File: config.mk
export PLATFORM = asap7
export DESIGN_NAME = neuron_mac_seq_flat
export DESIGN_NICKNAME = d
export VERILOG_FILES = /design/src/rtl/neuron_mac_seq_pkg.sv /design/src/rtl/neuron_mac_seq_if.sv /design/src/rtl/neuron_mac_seq_relu_shift_sat.sv /design/src/rtl/neuron_mac_seq.sv /design/src/flat_wrapper.sv
export SDC_FILE = /design/constraint.sdc
export NUM_CORES = 1
export LEC_CHECK = 0
export BUFFER_PORTS_ARGS = -buffer_cell BUFx2_ASAP7_75t_R
export CAP_MARGIN = 40
export CORE_AREA = 1.2 1.2 20.9 21.1
export CORNER = BC
export CTS_BUF_LIST = BUFx8_ASAP7_75t_R BUFx16f_ASAP7_75t_R
export DETAILED_ROUTE_END_ITERATION = 10
export DIE_AREA = 0 0 22.1 22.3
export GPL_ROUTABILITY_DRIVEN = 0
export HOLD_SLACK_MARGIN = 12.0
export SYNTH_ARGS = -nofsm -noshare
export SYNTH_HDL_FRONTEND = slang
export SYNTH_SLANG_ARGS = --single-unit
File: constraint.sdc
# times in ps, capacitances in fF
create_clock -name clk -period 930 [get_ports clk]
set_clock_uncertainty 10 [all_clocks]
set_input_delay 93 -clock clk [delete_from_list [all_inputs] [get_ports clk]]
set_output_delay 93 -clock clk [all_outputs]
set_load 10 [all_outputs]
File: src/rtl/neuron_mac_seq_pkg.sv
// +----------------------------------------------------------------------------
// | neuron_mac_seq_pkg : shared FSM encoding and widths for the neuron MAC stage
// | Revision 1.0
// +----------------------------------------------------------------------------
`default_nettype none

package neuron_mac_seq_pkg;

  typedef enum logic [1:0] {
    ST_IDLE  = 2'd0,
    ST_RUN   = 2'd1,
    ST_DRAIN = 2'd2,
    ST_FINAL = 2'd3
  } state_e;

  // Matches the weight ROM read-port address width.
  localparam int ADDR_W        = 16;
  localparam int DEF_WIDTH     = 8;
  localparam int DEF_ACC_WIDTH = 32;
  localparam int DEF_OUT_WIDTH = 8;

endpackage

`default_nettype wire

File: src/rtl/neuron_mac_seq_if.sv
// +----------------------------------------------------------------------------
// | neuron_mac_seq_if : start/bias/ROM/result bundle for one neuron MAC stage
// | Revision 1.0
// +----------------------------------------------------------------------------
`default_nettype none

interface neuron_mac_seq_if
  import neuron_mac_seq_pkg::*;
#(
  parameter int WIDTH     = DEF_WIDTH,
  parameter int ACC_WIDTH = DEF_ACC_WIDTH,
  parameter int OUT_WIDTH = DEF_OUT_WIDTH
) ();

  logic                        start;
  logic signed [ACC_WIDTH-1:0] bias;
  logic [ADDR_W-1:0]           addr_rd;
  logic [WIDTH-1:0]            weight_in;
  logic [WIDTH-1:0]            act_in;
  logic                        busy;
  logic                        done;
  logic [OUT_WIDTH-1:0]        result;
  logic signed [ACC_WIDTH-1:0] acc_out;

  modport slave (
    input  start, bias, weight_in, act_in,
    output addr_rd, busy, done, result, acc_out
  );

  modport master (
    output start, bias, weight_in, act_in,
    input  addr_rd, busy, done, result, acc_out
  );

endinterface

`default_nettype wire

File: src/rtl/neuron_mac_seq_relu_shift_sat.sv
// +----------------------------------------------------------------------------
// | relu_shift_sat : combinational ReLU, arithmetic right shift, unsigned saturate
// | Revision 1.0
// +----------------------------------------------------------------------------
`default_nettype none

module relu_shift_sat #(
  parameter int IN_WIDTH  = 32,
  parameter int OUT_WIDTH = 8,
  parameter int SHIFT     = 0
) (
  input  logic signed [IN_WIDTH-1:0] value_i,
  output logic [OUT_WIDTH-1:0]       result_o
);

  logic [IN_WIDTH-1:0] shifted;
  logic                ovf;

  assign shifted = value_i >>> SHIFT;
  assign ovf     = |shifted[IN_WIDTH-1:OUT_WIDTH];

  always_comb begin
    result_o = shifted[OUT_WIDTH-1:0];
    if (value_i[IN_WIDTH-1]) begin
      result_o = '0;
    end else if (ovf) begin
      result_o = '1;
    end
  end

endmodule

`default_nettype wire

File: src/rtl/neuron_mac_seq.sv
// +----------------------------------------------------------------------------
// | neuron_mac_seq : sequences weight ROM reads, accumulates the signed dot
// | product, then adds bias and applies ReLU/shift/saturate. Revision 1.0
// +----------------------------------------------------------------------------
`default_nettype none

module neuron_mac_seq
  import neuron_mac_seq_pkg::*;
#(
  parameter int WIDTH     = DEF_WIDTH,
  parameter int N_INPUTS  = 784,
  parameter int ACC_WIDTH = DEF_ACC_WIDTH,
  parameter int SHIFT     = 0,
  parameter int OUT_WIDTH = DEF_OUT_WIDTH
) (
  input  logic             clk,
  input  logic             rst_n,
  neuron_mac_seq_if.slave  bus
);

  localparam logic [ADDR_W-1:0] LAST_ADDR = ADDR_W'(N_INPUTS - 1);
  localparam int                PROD_W    = 2 * WIDTH + 1;

  state_e                      state_q;
  logic [ADDR_W-1:0]           addr_q;
  logic                        valid_q;
  logic                        busy_q;
  logic                        done_q;
  logic signed [ACC_WIDTH-1:0] acc_q;
  logic signed [ACC_WIDTH-1:0] bias_q;
  logic signed [ACC_WIDTH-1:0] acc_out_q;
  logic [OUT_WIDTH-1:0]        result_q;

  logic signed [PROD_W-1:0]    w_ext;
  logic signed [PROD_W-1:0]    a_ext;
  logic signed [PROD_W-1:0]    prod;
  logic signed [ACC_WIDTH-1:0] acc_d;
  logic signed [ACC_WIDTH-1:0] sum;
  logic [OUT_WIDTH-1:0]        result_d;

  // Weight is signed, activation unsigned; one spare bit keeps the product exact.
  assign w_ext = {{(WIDTH + 1){bus.weight_in[WIDTH-1]}}, bus.weight_in};
  assign a_ext = {{(WIDTH + 1){1'b0}}, bus.act_in};
  assign prod  = w_ext * a_ext;
  assign acc_d = valid_q ? acc_q + {{(ACC_WIDTH - PROD_W){prod[PROD_W-1]}}, prod} : acc_q;
  assign sum   = acc_q + bias_q;

  relu_shift_sat #(
    .IN_WIDTH  (ACC_WIDTH),
    .OUT_WIDTH (OUT_WIDTH),
    .SHIFT     (SHIFT)
  ) u_relu_shift_sat (
    .value_i  (sum),
    .result_o (result_d)
  );

  always_ff @(posedge clk) begin
    if (!rst_n) begin
      state_q   <= ST_IDLE;
      addr_q    <= '0;
      valid_q   <= 1'b0;
      busy_q    <= 1'b0;
      done_q    <= 1'b0;
      acc_q     <= '0;
      bias_q    <= '0;
      acc_out_q <= '0;
      result_q  <= '0;
    end else begin
      done_q  <= 1'b0;
      // ROM data arrives one cycle after its address, so the flag trails RUN.
      valid_q <= (state_q == ST_RUN);
      acc_q   <= acc_d;
      case (state_q)
        ST_IDLE: begin
          if (bus.start) begin
            bias_q  <= bus.bias;
            acc_q   <= '0;
            busy_q  <= 1'b1;
            state_q <= ST_RUN;
          end
        end
        ST_RUN: begin
          if (addr_q == LAST_ADDR) begin
            state_q <= ST_DRAIN;
          end else begin
            addr_q <= addr_q + 1'b1;
          end
        end
        ST_DRAIN: begin
          state_q <= ST_FINAL;
        end
        ST_FINAL: begin
          acc_out_q <= sum;
          result_q  <= result_d;
          done_q    <= 1'b1;
          busy_q    <= 1'b0;
          addr_q    <= '0;
          state_q   <= ST_IDLE;
        end
        default: begin
          state_q <= ST_IDLE;
        end
      endcase
    end
  end

  assign bus.addr_rd = addr_q;
  assign bus.busy    = busy_q;
  assign bus.done    = done_q;
  assign bus.result  = result_q;
  assign bus.acc_out = acc_out_q;

endmodule

`default_nettype wire

File: src/flat_wrapper.sv
// flat-port wrapper written by rule: the top's interface ports become plain ports
module neuron_mac_seq_flat import neuron_mac_seq_pkg::*;
#(
  parameter int WIDTH     = DEF_WIDTH,
  parameter int N_INPUTS  = 784,
  parameter int ACC_WIDTH = DEF_ACC_WIDTH,
  parameter int SHIFT     = 0,
  parameter int OUT_WIDTH = DEF_OUT_WIDTH
)
  (clk, rst_n, bus_start, bus_bias, bus_weight_in, bus_act_in, bus_addr_rd, bus_busy, bus_done, bus_result, bus_acc_out);
  neuron_mac_seq_if #(.WIDTH(WIDTH), .ACC_WIDTH(ACC_WIDTH), .OUT_WIDTH(OUT_WIDTH)) bus_i ();
  input  logic clk;
  input  logic rst_n;
  input wire logic [$bits(bus_i.start)-1:0] bus_start;
  input wire logic [$bits(bus_i.bias)-1:0] bus_bias;
  input wire logic [$bits(bus_i.weight_in)-1:0] bus_weight_in;
  input wire logic [$bits(bus_i.act_in)-1:0] bus_act_in;
  output wire logic [$bits(bus_i.addr_rd)-1:0] bus_addr_rd;
  output wire logic [$bits(bus_i.busy)-1:0] bus_busy;
  output wire logic [$bits(bus_i.done)-1:0] bus_done;
  output wire logic [$bits(bus_i.result)-1:0] bus_result;
  output wire logic [$bits(bus_i.acc_out)-1:0] bus_acc_out;
  assign bus_i.start = bus_start;
  assign bus_i.bias = bus_bias;
  assign bus_i.weight_in = bus_weight_in;
  assign bus_i.act_in = bus_act_in;
  assign bus_addr_rd = bus_i.addr_rd;
  assign bus_busy = bus_i.busy;
  assign bus_done = bus_i.done;
  assign bus_result = bus_i.result;
  assign bus_acc_out = bus_i.acc_out;
  neuron_mac_seq #(.WIDTH(WIDTH), .N_INPUTS(N_INPUTS), .ACC_WIDTH(ACC_WIDTH), .SHIFT(SHIFT), .OUT_WIDTH(OUT_WIDTH)) u_core (.clk(clk), .rst_n(rst_n), .bus(bus_i));
endmodule
File: asap7_excerpts/config.mk
# From asap7/config.mk (excerpt)
# The design's config.mk overrides what is set with ?=.
export DONT_USE_CELLS          = *x1p*_ASAP7* *xp*_ASAP7*
export DONT_USE_CELLS          += SDF* ICG*
export PLACE_DENSITY ?= 0.60
export MIN_ROUTING_LAYER       ?= M2
export MIN_CLK_ROUTING_LAYER   ?= M4
export MAX_ROUTING_LAYER       ?= M7
File: asap7_excerpts/tech.lef
# From asap7/lef/asap7_tech_1x_201209.lef (excerpt)
LAYER M2
  TYPE ROUTING ;
  DIRECTION HORIZONTAL ;
  WIDTH 0.018 ;
  PITCH 0.045 0.036 ;
END M2
LAYER M3
  TYPE ROUTING ;
  DIRECTION VERTICAL ;
  PITCH 0.036 ;
  WIDTH 0.018 ;
END M3
LAYER M4
  TYPE ROUTING ;
  DIRECTION HORIZONTAL ;
  PITCH 0.048 ;
  WIDTH 0.024 ;
END M4
LAYER M5
  TYPE ROUTING ;
  DIRECTION VERTICAL ;
  PITCH 0.048 ;
  WIDTH 0.024 ;
END M5
LAYER M6
  TYPE ROUTING ;
  DIRECTION HORIZONTAL ;
  PITCH 0.064 ;
  WIDTH 0.032 ;
END M6
LAYER M7
  TYPE ROUTING ;
  DIRECTION VERTICAL ;
  PITCH 0.064 ;
  WIDTH 0.032 ;
  TYPE ROUTING ;
  DIRECTION VERTICAL ;
END M7
# From asap7/lef/asap7sc7p5t_28_R_1x_220121a.lef (excerpt)
SITE asap7sc7p5t
  CLASS CORE ;
  SIZE 0.054 BY 0.270 ;
END asap7sc7p5t
File: asap7_excerpts/setRC.tcl
# From asap7/setRC.tcl (excerpt)
# Resistance in kohm and capacitance in fF, per um of wire. Final timing uses extracted values instead.
set_layer_rc -layer M2 -resistance 4.62311E-02 -capacitance 1.84542E-01
set_layer_rc -layer M3 -resistance 3.63251E-02 -capacitance 1.53955E-01
set_layer_rc -layer M4 -resistance 2.03083E-02 -capacitance 1.89434E-01
set_layer_rc -layer M5 -resistance 1.93005E-02 -capacitance 1.71593E-01
set_layer_rc -layer M6 -resistance 1.18619E-02 -capacitance 1.76146E-01
set_layer_rc -layer M7 -resistance 1.25311E-02 -capacitance 1.47030E-01
set_wire_rc -signal -resistance 3.23151E-02 -capacitance 1.73323E-01
set_wire_rc -clock -resistance 5.13971E-02 -capacitance 1.44549E-01
File: asap7_excerpts/cells.lib
/* Excerpt of the cell library that the flow read, with its values unchanged. It holds, for a
   selection of cell families, the type with the most instances after synthesis. It also covers part
   of the worst setup path after synthesis. Some of that path's arcs have their delay table, in
   full. Where several tables fit an arc's edges, the slowest sets its delay; tables that set no
   delay on this path are left out. Units and nominal conditions, the same in each file, are given
   once. Everything else is left out. */
/* asap7/lib/NLDM/asap7sc7p5t_AO_RVT_FF_nldm_211120.lib.gz */
library (asap7sc7p5t_AO_RVT_FF_nldm_211120) {
  delay_model : table_lookup;
  capacitive_load_unit (1,ff);
  leakage_power_unit : "1pW";
  time_unit : "1ps";
  voltage_unit : "1V";
  nom_temperature : 0;
  nom_voltage : 0.77;
  operating_conditions (PVT_0P77V_0C) {
    process : 1;
    temperature : 0;
    voltage : 0.77;
  }
  lu_table_template (delay_template_7x7_x1) {
    variable_1 : input_net_transition;
    variable_2 : total_output_net_capacitance;
  }
  cell (AO21x1_ASAP7_75t_R) {
    area : 0.08748;
    pin (Y) {
      direction : output;
      function : "(A1 * A2) + (B)";
      timing () {
        related_pin : "A1";
        timing_sense : positive_unate;
        timing_type : combinational;
        cell_fall (delay_template_7x7_x1) {
          index_1 ("5, 10, 20, 40, 80, 160, 320");
          index_2 ("0.72, 1.44, 2.88, 5.76, 11.52, 23.04, 46.08");
          values ( \
            "14.2571, 16.4411, 20.2241, 27.1479, 40.5492, 67.1766, 120.356", \
            "15.7496, 17.9323, 21.7202, 28.649, 42.0583, 68.6894, 121.87", \
            "18.6259, 20.8265, 24.6215, 31.5558, 44.9752, 71.6158, 124.8", \
            "22.8343, 25.0844, 28.9883, 36.0342, 49.4996, 76.1285, 129.303", \
            "28.8652, 31.261, 35.103, 42.2648, 55.7363, 82.5066, 135.692", \
            "37.7409, 40.306, 44.4185, 51.5643, 65.0574, 91.8543, 145.171", \
            "51.3679, 54.197, 58.655, 65.942, 79.5256, 106.239, 159.547" \
          );
        }
      }
    }
    pin (A1) {
      direction : input;
      capacitance : 0.620008;
    }
    pin (A2) {
      direction : input;
      capacitance : 0.634173;
    }
    pin (B) {
      direction : input;
      capacitance : 0.634463;
    }
  }
}
/* asap7/lib/NLDM/asap7sc7p5t_INVBUF_RVT_FF_nldm_220122.lib.gz */
library (asap7sc7p5t_INVBUF_RVT_FF_nldm_211120) {
  cell (INVx1_ASAP7_75t_R) {
    area : 0.04374;
    leakage_power () {
      value : 32.6162;
    }
    pin (Y) {
      direction : output;
      function : "!A";
    }
    pin (A) {
      direction : input;
      capacitance : 0.683716;
    }
  }
}
/* asap7/lib/NLDM/asap7sc7p5t_SIMPLE_RVT_FF_nldm_211120.lib.gz */
library (asap7sc7p5t_SIMPLE_RVT_FF_nldm_250407) {
  lu_table_template (delay_template_7x7) {
    variable_1 : input_net_transition;
    variable_2 : total_output_net_capacitance;
  }
  cell (AND2x2_ASAP7_75t_R) {
    area : 0.08748;
    cell_leakage_power : 91.3895;
    leakage_power () {
      value : 91.3895;
    }
    pin (Y) {
      direction : output;
      function : "(A * B)";
      timing () {
        related_pin : "B";
        timing_sense : positive_unate;
        timing_type : combinational;
        cell_rise (delay_template_7x7) {
          index_1 ("5, 10, 20, 40, 80, 160, 320");
          index_2 ("1.44, 2.88, 5.76, 11.52, 23.04, 46.08, 92.16");
          values ( \
            "14.5526, 17.064, 21.3821, 29.3052, 44.6323, 75.0805, 135.871", \
            "16.0074, 18.5079, 22.8394, 30.7643, 46.0984, 76.553, 137.348", \
            "18.674, 21.1732, 25.5252, 33.439, 48.7714, 79.2408, 140.036", \
            "22.2, 24.7497, 29.1523, 37.1895, 52.5519, 83.0027, 143.811", \
            "26.787, 29.3834, 33.8191, 41.8233, 57.2419, 87.7866, 148.593", \
            "32.2677, 35.0826, 39.6322, 47.6557, 62.9111, 93.4601, 154.605", \
            "38.3376, 41.5458, 46.4652, 54.6509, 69.957, 100.328, 161.188" \
          );
        }
      }
    }
    pin (A) {
      direction : input;
      capacitance : 0.565527;
    }
    pin (B) {
      direction : input;
      capacitance : 0.577011;
    }
  }
  cell (FAx1_ASAP7_75t_R) {
    area : 0.20412;
    pin (CON) {
      direction : output;
      function : "(!A * !B) + (!A * !CI) + (!B * !CI)";
      timing () {
        related_pin : "B";
        timing_sense : negative_unate;
        timing_type : combinational;
        when : "(!A * CI)";
        cell_rise (delay_template_7x7) {
          index_1 ("5, 10, 20, 40, 80, 160, 320");
          index_2 ("0.72, 1.44, 2.88, 5.76, 11.52, 23.04, 46.08");
          values ( \
            "14.9759, 18.8182, 26.2972, 41.0202, 70.279, 128.663, 245.347", \
            "16.3148, 20.2073, 27.7432, 42.5337, 71.8352, 130.242, 246.927", \
            "19.2649, 23.1567, 30.7468, 45.6211, 74.9843, 133.427, 250.156", \
            "24.4961, 29.095, 36.9912, 51.918, 81.3386, 139.82, 256.619", \
            "31.6941, 37.6216, 47.7828, 64.6741, 94.174, 152.795, 269.568", \
            "41.9526, 49.5705, 62.6041, 84.5851, 119.745, 178.89, 295.66", \
            "57.4258, 66.7997, 83.5005, 111.883, 157.553, 229.452, 348.176" \
          );
        }
      }
    }
    pin (SN) {
      direction : output;
      function : "(A * B * !CI) + (A * !B * CI) + (!A * B * CI) + (!A * !B * !CI)";
    }
    pin (A) {
      direction : input;
      capacitance : 2.04328;
    }
    pin (B) {
      direction : input;
      capacitance : 2.24198;
    }
    pin (CI) {
      direction : input;
      capacitance : 1.65129;
    }
  }
  cell (XNOR2x2_ASAP7_75t_R) {
    area : 0.16038;
    cell_leakage_power : 154.365;
    leakage_power () {
      value : 154.365;
    }
    pin (Y) {
      direction : output;
      function : "(A * B) + (!A * !B)";
    }
    pin (A) {
      direction : input;
      capacitance : 1.08224;
    }
    pin (B) {
      direction : input;
      capacitance : 1.01434;
    }
  }
}
/* asap7/lib/NLDM/asap7sc7p5t_SEQ_RVT_FF_nldm_220123.lib */
library (asap7sc7p5t_SEQ_RVT_FF_nldm_220123) {
  cell (DFFHQNx1_ASAP7_75t_R) {
    area : 0.2916;
    leakage_power () {
      value : 150.698;
    }
    pin (QN) {
      direction : output;
      function : "IQN";
    }
    pin (CLK) {
      direction : input;
      capacitance : 0.52201;
    }
    pin (D) {
      direction : input;
      capacitance : 0.62135;
    }
    ff (IQN,IQNN) {
      clocked_on : "CLK";
      next_state : "!D";
    }
  }
}
### The excerpt's cells in the synthesized netlist

Instances and area:

| cell type | count | total area (um^2) |
|---|---|---|
| INVx1 | 194 | 8.486 |
| DFFHQNx1 | 125 | 36.450 |
| AND2x2 | 103 | 9.010 |
| XNOR2x2 | 80 | 12.830 |
| AO21x1 | 69 | 6.036 |
| FAx1 | 44 | 8.981 |
| types not in the excerpt (42) | 639 | 70.917 |
| total | 1,254 | 152.711 |

### Worst setup path after synthesis, arc by arc

No wires, ideal clock.

| launch | value |
|---|---|
| path type | input to register |
| input arrival | 93.0 ps |

Arcs:

| cell type | timing arc | edges | input transition (ps) | fanout | load capacitance (fF) | cell delay (ps) |
|---|---|---|---|---|---|---|
| BUFx2 | A -> Y | fall -> fall | 0.0 | 6 | 5.03 | 16.8 |
| BUFx2 | A -> Y | fall -> fall | 15.5 | 10 | 7.58 | 25.0 |
| NAND2x1 | B -> Y | fall -> rise | 21.7 | 1 | 1.08 | 11.8 |
| XNOR2x2 | A -> Y | rise -> fall | 14.2 | 1 | 1.65 | 27.2 |
| FAx1 | CI -> SN | fall -> fall | 9.1 | 1 | 0.68 | 26.9 |
| INVx1 | A -> Y | fall -> rise | 20.5 | 1 | 1.65 | 12.3 |
| FAx1 | CI -> SN | rise -> rise | 15.1 | 1 | 0.68 | 27.6 |
| INVx1 | A -> Y | rise -> fall | 25.7 | 1 | 2.24 | 13.6 |
| FAx1 | B -> CON | fall -> rise | 16.8 | 6 | 4.43 | 37.8 |
| FAx1 | CON -> SN | rise -> fall | 65.8 | 2 | 1.76 | 22.6 |
| INVx1 | A -> Y | fall -> rise | 33.5 | 1 | 2.24 | 17.2 |
| FAx1 | B -> SN | rise -> fall | 21.4 | 2 | 3.32 | 63.3 |
| MAJx2 | C -> Y | fall -> fall | 52.5 | 1 | 1.25 | 28.6 |
| MAJx2 | B -> Y | fall -> fall | 9.5 | 2 | 2.00 | 22.8 |
| MAJx2 | C -> Y | fall -> fall | 10.4 | 1 | 1.08 | 20.3 |
| MAJx2 | C -> Y | fall -> fall | 8.0 | 2 | 1.46 | 20.3 |
| OA211x2 | A1 -> Y | fall -> fall | 9.0 | 2 | 1.69 | 23.7 |
| OR3x1 | B -> Y | fall -> fall | 11.9 | 3 | 2.19 | 25.5 |
| AO221x2 | A2 -> Y | fall -> fall | 15.7 | 4 | 2.93 | 30.8 |
| OA21x2 | A2 -> Y | fall -> fall | 14.2 | 1 | 1.33 | 19.4 |
| BUFx6f | A -> Y | fall -> fall | 7.9 | 7 | 6.39 | 14.6 |
| OR5x1 | C -> Y | fall -> fall | 8.8 | 1 | 0.61 | 30.0 |
| AO21x1 | A1 -> Y | fall -> fall | 10.7 | 1 | 1.08 | 17.0 |
| XOR2x2 | B -> Y | fall -> rise | 9.0 | 1 | 0.58 | 23.5 |
| AND2x2 | B -> Y | rise -> rise | 6.5 | 1 | 0.62 | 13.6 |

| end of the path | value |
|---|---|
| arrival | 685.2 ps |
| required time | 905.0 ps |
| slack | 219.8 ps |

==> results.sh <==
export IMPL_reg2reg_depth=23
export IMPL_cts_tree="built"
export IMPL_synth_distinct_cells=48
export IMPL_postRouteAntennaNets=0
export IMPL_worstPathCellList="BUFx2 -> INVx1 -> NOR2x1 -> FAx1 -> INVx1 -> FAx1 -> INVx1 -> FAx1 -> INVx1 -> FAx1 -> OA211x2 -> AO21x2 -> OR3x1 -> AO22x2 -> XNOR2x1 -> XNOR2x1 -> OR3x1 -> AO221x2 -> OA21x2 -> OR3x1 -> AO33x2 -> XNOR2x1 -> AND2x4"
export IMPL_area_growth_pct=9.03
export IMPL_start_util=0.394
export IMPL_rsz0062_at_grt="false"
export IMPL_crit_path_max_fanout=13
export IMPL_setup_viol=0
export IMPL_path_clk_slew_ps=9
export IMPL_m2_length_mm=1.28
export IMPL_synth_most_common_cell="INVx1"
export IMPL_swShare=0.340
export IMPL_crit_path_top_delay_cell="FAx1"
export IMPL_worstReg2RegStart="u_core.acc_q[0]"
export IMPL_cts_sinks=125
export IMPL_hold_violations=0
export IMPL_wl_per_cell_um=1.95
export IMPL_max_cap_viol_count=0
export IMPL_worstPathRequired_ps=965
export IMPL_h_tree_depth=4
export IMPL_die_h_um=22.3
export IMPL_p_switching_uw=324
export IMPL_cts_setup_buffers=0
export IMPL_synth_fp_nets=1349
export IMPL_syn_area_sq_um=153
export IMPL_m3_wirelength_mm=1.36
export IMPL_p_leak_uw=0.116
export IMPL_p_per_area_nw_per_um2=5720
export IMPL_power_share_clock=0.314
export IMPL_async_flop_share=0
export IMPL_io_pins=109
export IMPL_p_seq_frac=0.240
export IMPL_synth_top_area_frac=0.239
export IMPL_grt_max_degree=57
export IMPL_placed_area_sq_um=160
export IMPL_fin_tns_setup_ps=0
export IMPL_yosys_warnings=1
export IMPL_period_minus_slack_ps=714
export IMPL_fmax_ghz=1.40
export IMPL_vias_per_cell=7.04
export IMPL_die_w_um=22.1
export IMPL_grt_pass1_vias=9589
export IMPL_critPathCaptureType="flop"
export IMPL_combinationalPowerShare=0.446
export IMPL_crit_start="bus_weight_in[7]"
export IMPL_cts_root_buf="BUFx8"
export IMPL_port_buffer_count=108
export IMPL_crit_buf_inv=5
export IMPL_grt_overflow_total=0
export IMPL_synth_comb_area_leader="simple AND/OR/NAND/NOR gates"
export IMPL_layout_drive_gt1_share=0.401
export IMPL_slowest_delay_ps=81
export IMPL_synthSimpleGateAreaFrac=0.223
export IMPL_routed_wl_mm=2.87
export IMPL_final_core_util=0.430
export IMPL_dieArea_sq_um=493
export IMPL_cts_resized=0
export IMPL_crit_arrival_ps=749
export IMPL_first_pass_iters=3
export IMPL_synthAdderAreaFrac=0.0966
export IMPL_min_delay_start="u_core.bus.acc_out[31]"
export IMPL_finalWorstSetupSlack_ps=216
export IMPL_nets=1404
export IMPL_synth_compound_area_share=0.216
export IMPL_path_class="primary input to flop"
export IMPL_num_antenna_cells=0
export IMPL_clk_latency_ps=62
export IMPL_ys_top_cells_by_area="DFFHQNx1 (24%), XNOR2x2 (8.4%), AND2x2 (5.9%)"
export IMPL_via_count=10300
export IMPL_clk_path_buf_depth=2
export IMPL_setup_worst_path_start_class="primary input"
export IMPL_outcome="complete, no violations"
export IMPL_postSynthCellCount=1254
export IMPL_path_depth=23
export IMPL_ys_flop_type="DFFHQNx1"
export IMPL_hold_depth=1
export IMPL_yosysSeqAreaShare=0.239
export IMPL_p_int_uw=629
export IMPL_yosys_register_bits=125
export IMPL_relSlewSlack=0.509
export IMPL_place_ws_ps=156
export IMPL_syn_avg_cell_area_sq_um=0.122
export IMPL_design_area_sq_um=167
export IMPL_max_vdd_ir_drop_mv=2.25
export IMPL_path_delay_family="compound AO/OA/AOI/OAI gates"
export IMPL_synthTopCellsByCount="INVx1 (194), DFFHQNx1 (125), AND2x2 (103), XNOR2x2 (80), BUFx2 (70)"
export IMPL_hp_class="flop to flop"
export IMPL_synth_xor_area_share=0.133
export IMPL_hpwl_mm=2.31
export IMPL_fp_coreArea_sq_um=387
export IMPL_wl_m4_um=149
export IMPL_cts_buffers=17
export IMPL_track_usage=0.0708
export IMPL_grt_pass1_wl_mm=4.68
export IMPL_slew_violations=0
export IMPL_rows=73
export IMPL_drc_errors=0
export IMPL_worst_pin_slew_ps=157
export IMPL_synth_top_cell_by_area="DFFHQNx1"
export IMPL_drt_first_iter_violations=245
export IMPL_hold_buffers=0
export IMPL_finalCritPeriodShare=0.768
[sequential cells by signal (all words and copies together) (netlist names)]
name and cells:
u_core.acc_q 32, u_core.bias_q 32, u_core.bus.acc_out 32, u_core.bus.addr_rd 16, u_core.bus.result 8, u_core.state_q 2, u_core.bus.busy 1, u_core.bus.done 1
u_core.valid_q 1
[final timing paths]
path / endpoint / slack (ps)
hold / removal: u_core.bus.acc_out[31] / 26
setup reg to reg: u_core.acc_q[28] / 391
hold reg to reg: u_core.bus.acc_out[31] / 26
setup / recovery: u_core.acc_q[28] / 216
[logic make-up (layout without fill, tap and decap cells)]
| family | count (synthesis) | in the layout |
|---|---|---|
| xor gates and xnor gates | 126 | 126 |
| adders and majority gates | 88 | 88 |
| buffers and inverters | 270 | 337 |
| and+or+nand+nor | 369 | 369 |
| AOI/OAI and AO/OA | 276 | 276 |
| DFF | 125 | 125 |
[power groups by stage]
| stage | Combinational, uW | Sequential, uW | Clock (uW) |
|---|---|---|---|
| floorplan | 409 | 226 | 0 |
| global placement | 424 | 234 | 0 |
| detailed placement | 427 | 234 | 0 |
| CTS | 428 | 229 | 302 |
| global route | 445 | 229 | 309 |
| finish | 425 | 229 | 299 |
[layout make-up]
type                    instances  area (sq um)
well taps                     146          4.26
inverters                     194          8.49
fillers                      2017           221
multi-input cells             859           102
clock inverters                10         0.700
clock buffers                  21          6.30
flip-flops and latches        125          36.5
repair buffers                112          8.22
[metal layers]
metal,global-route usage,up-vias,share of wire
M1,-,4182,-
M2,0.177,5694,0.45
M3,0.136,381,0.47
M4,0.0137,76,0.052
M5,0.0186,0,0.029
M6,0,0,0
M7,0,-,0
[placed cells by master (no fill, tap or decap), drive strengths merged, types with 6 or more instances in the layout]
cell type	netlist	final
OR2	38	38
FA	44	44
OA211	23	23
BUF	76	133
DFFHQN	125	125
INV	194	204
OA21	42	42
AND4	21	21
OAI22	32	32
XNOR2	88	88
OR4	14	14
NAND2	46	46
AOI211	6	6
AO21	70	70
AO22	34	34
OR3	44	44
AND2	104	104
MAJ	44	44
AND3	46	46
NOR2	34	34
AOI21	18	18
OAI21	25	25
AND5	9	9
XOR2	38	38
[metrics by stage]
step                power [uW]  hold WS (ps)  std cells
global route               983          26.5       1467
CTS                        958          25.8       1467
floorplan                  635          24.0       1254
detailed placement         661          25.6       1436
finish                     953          25.7       1467
global placement           658          25.3       1436
(Power assumes the default switching activity.)
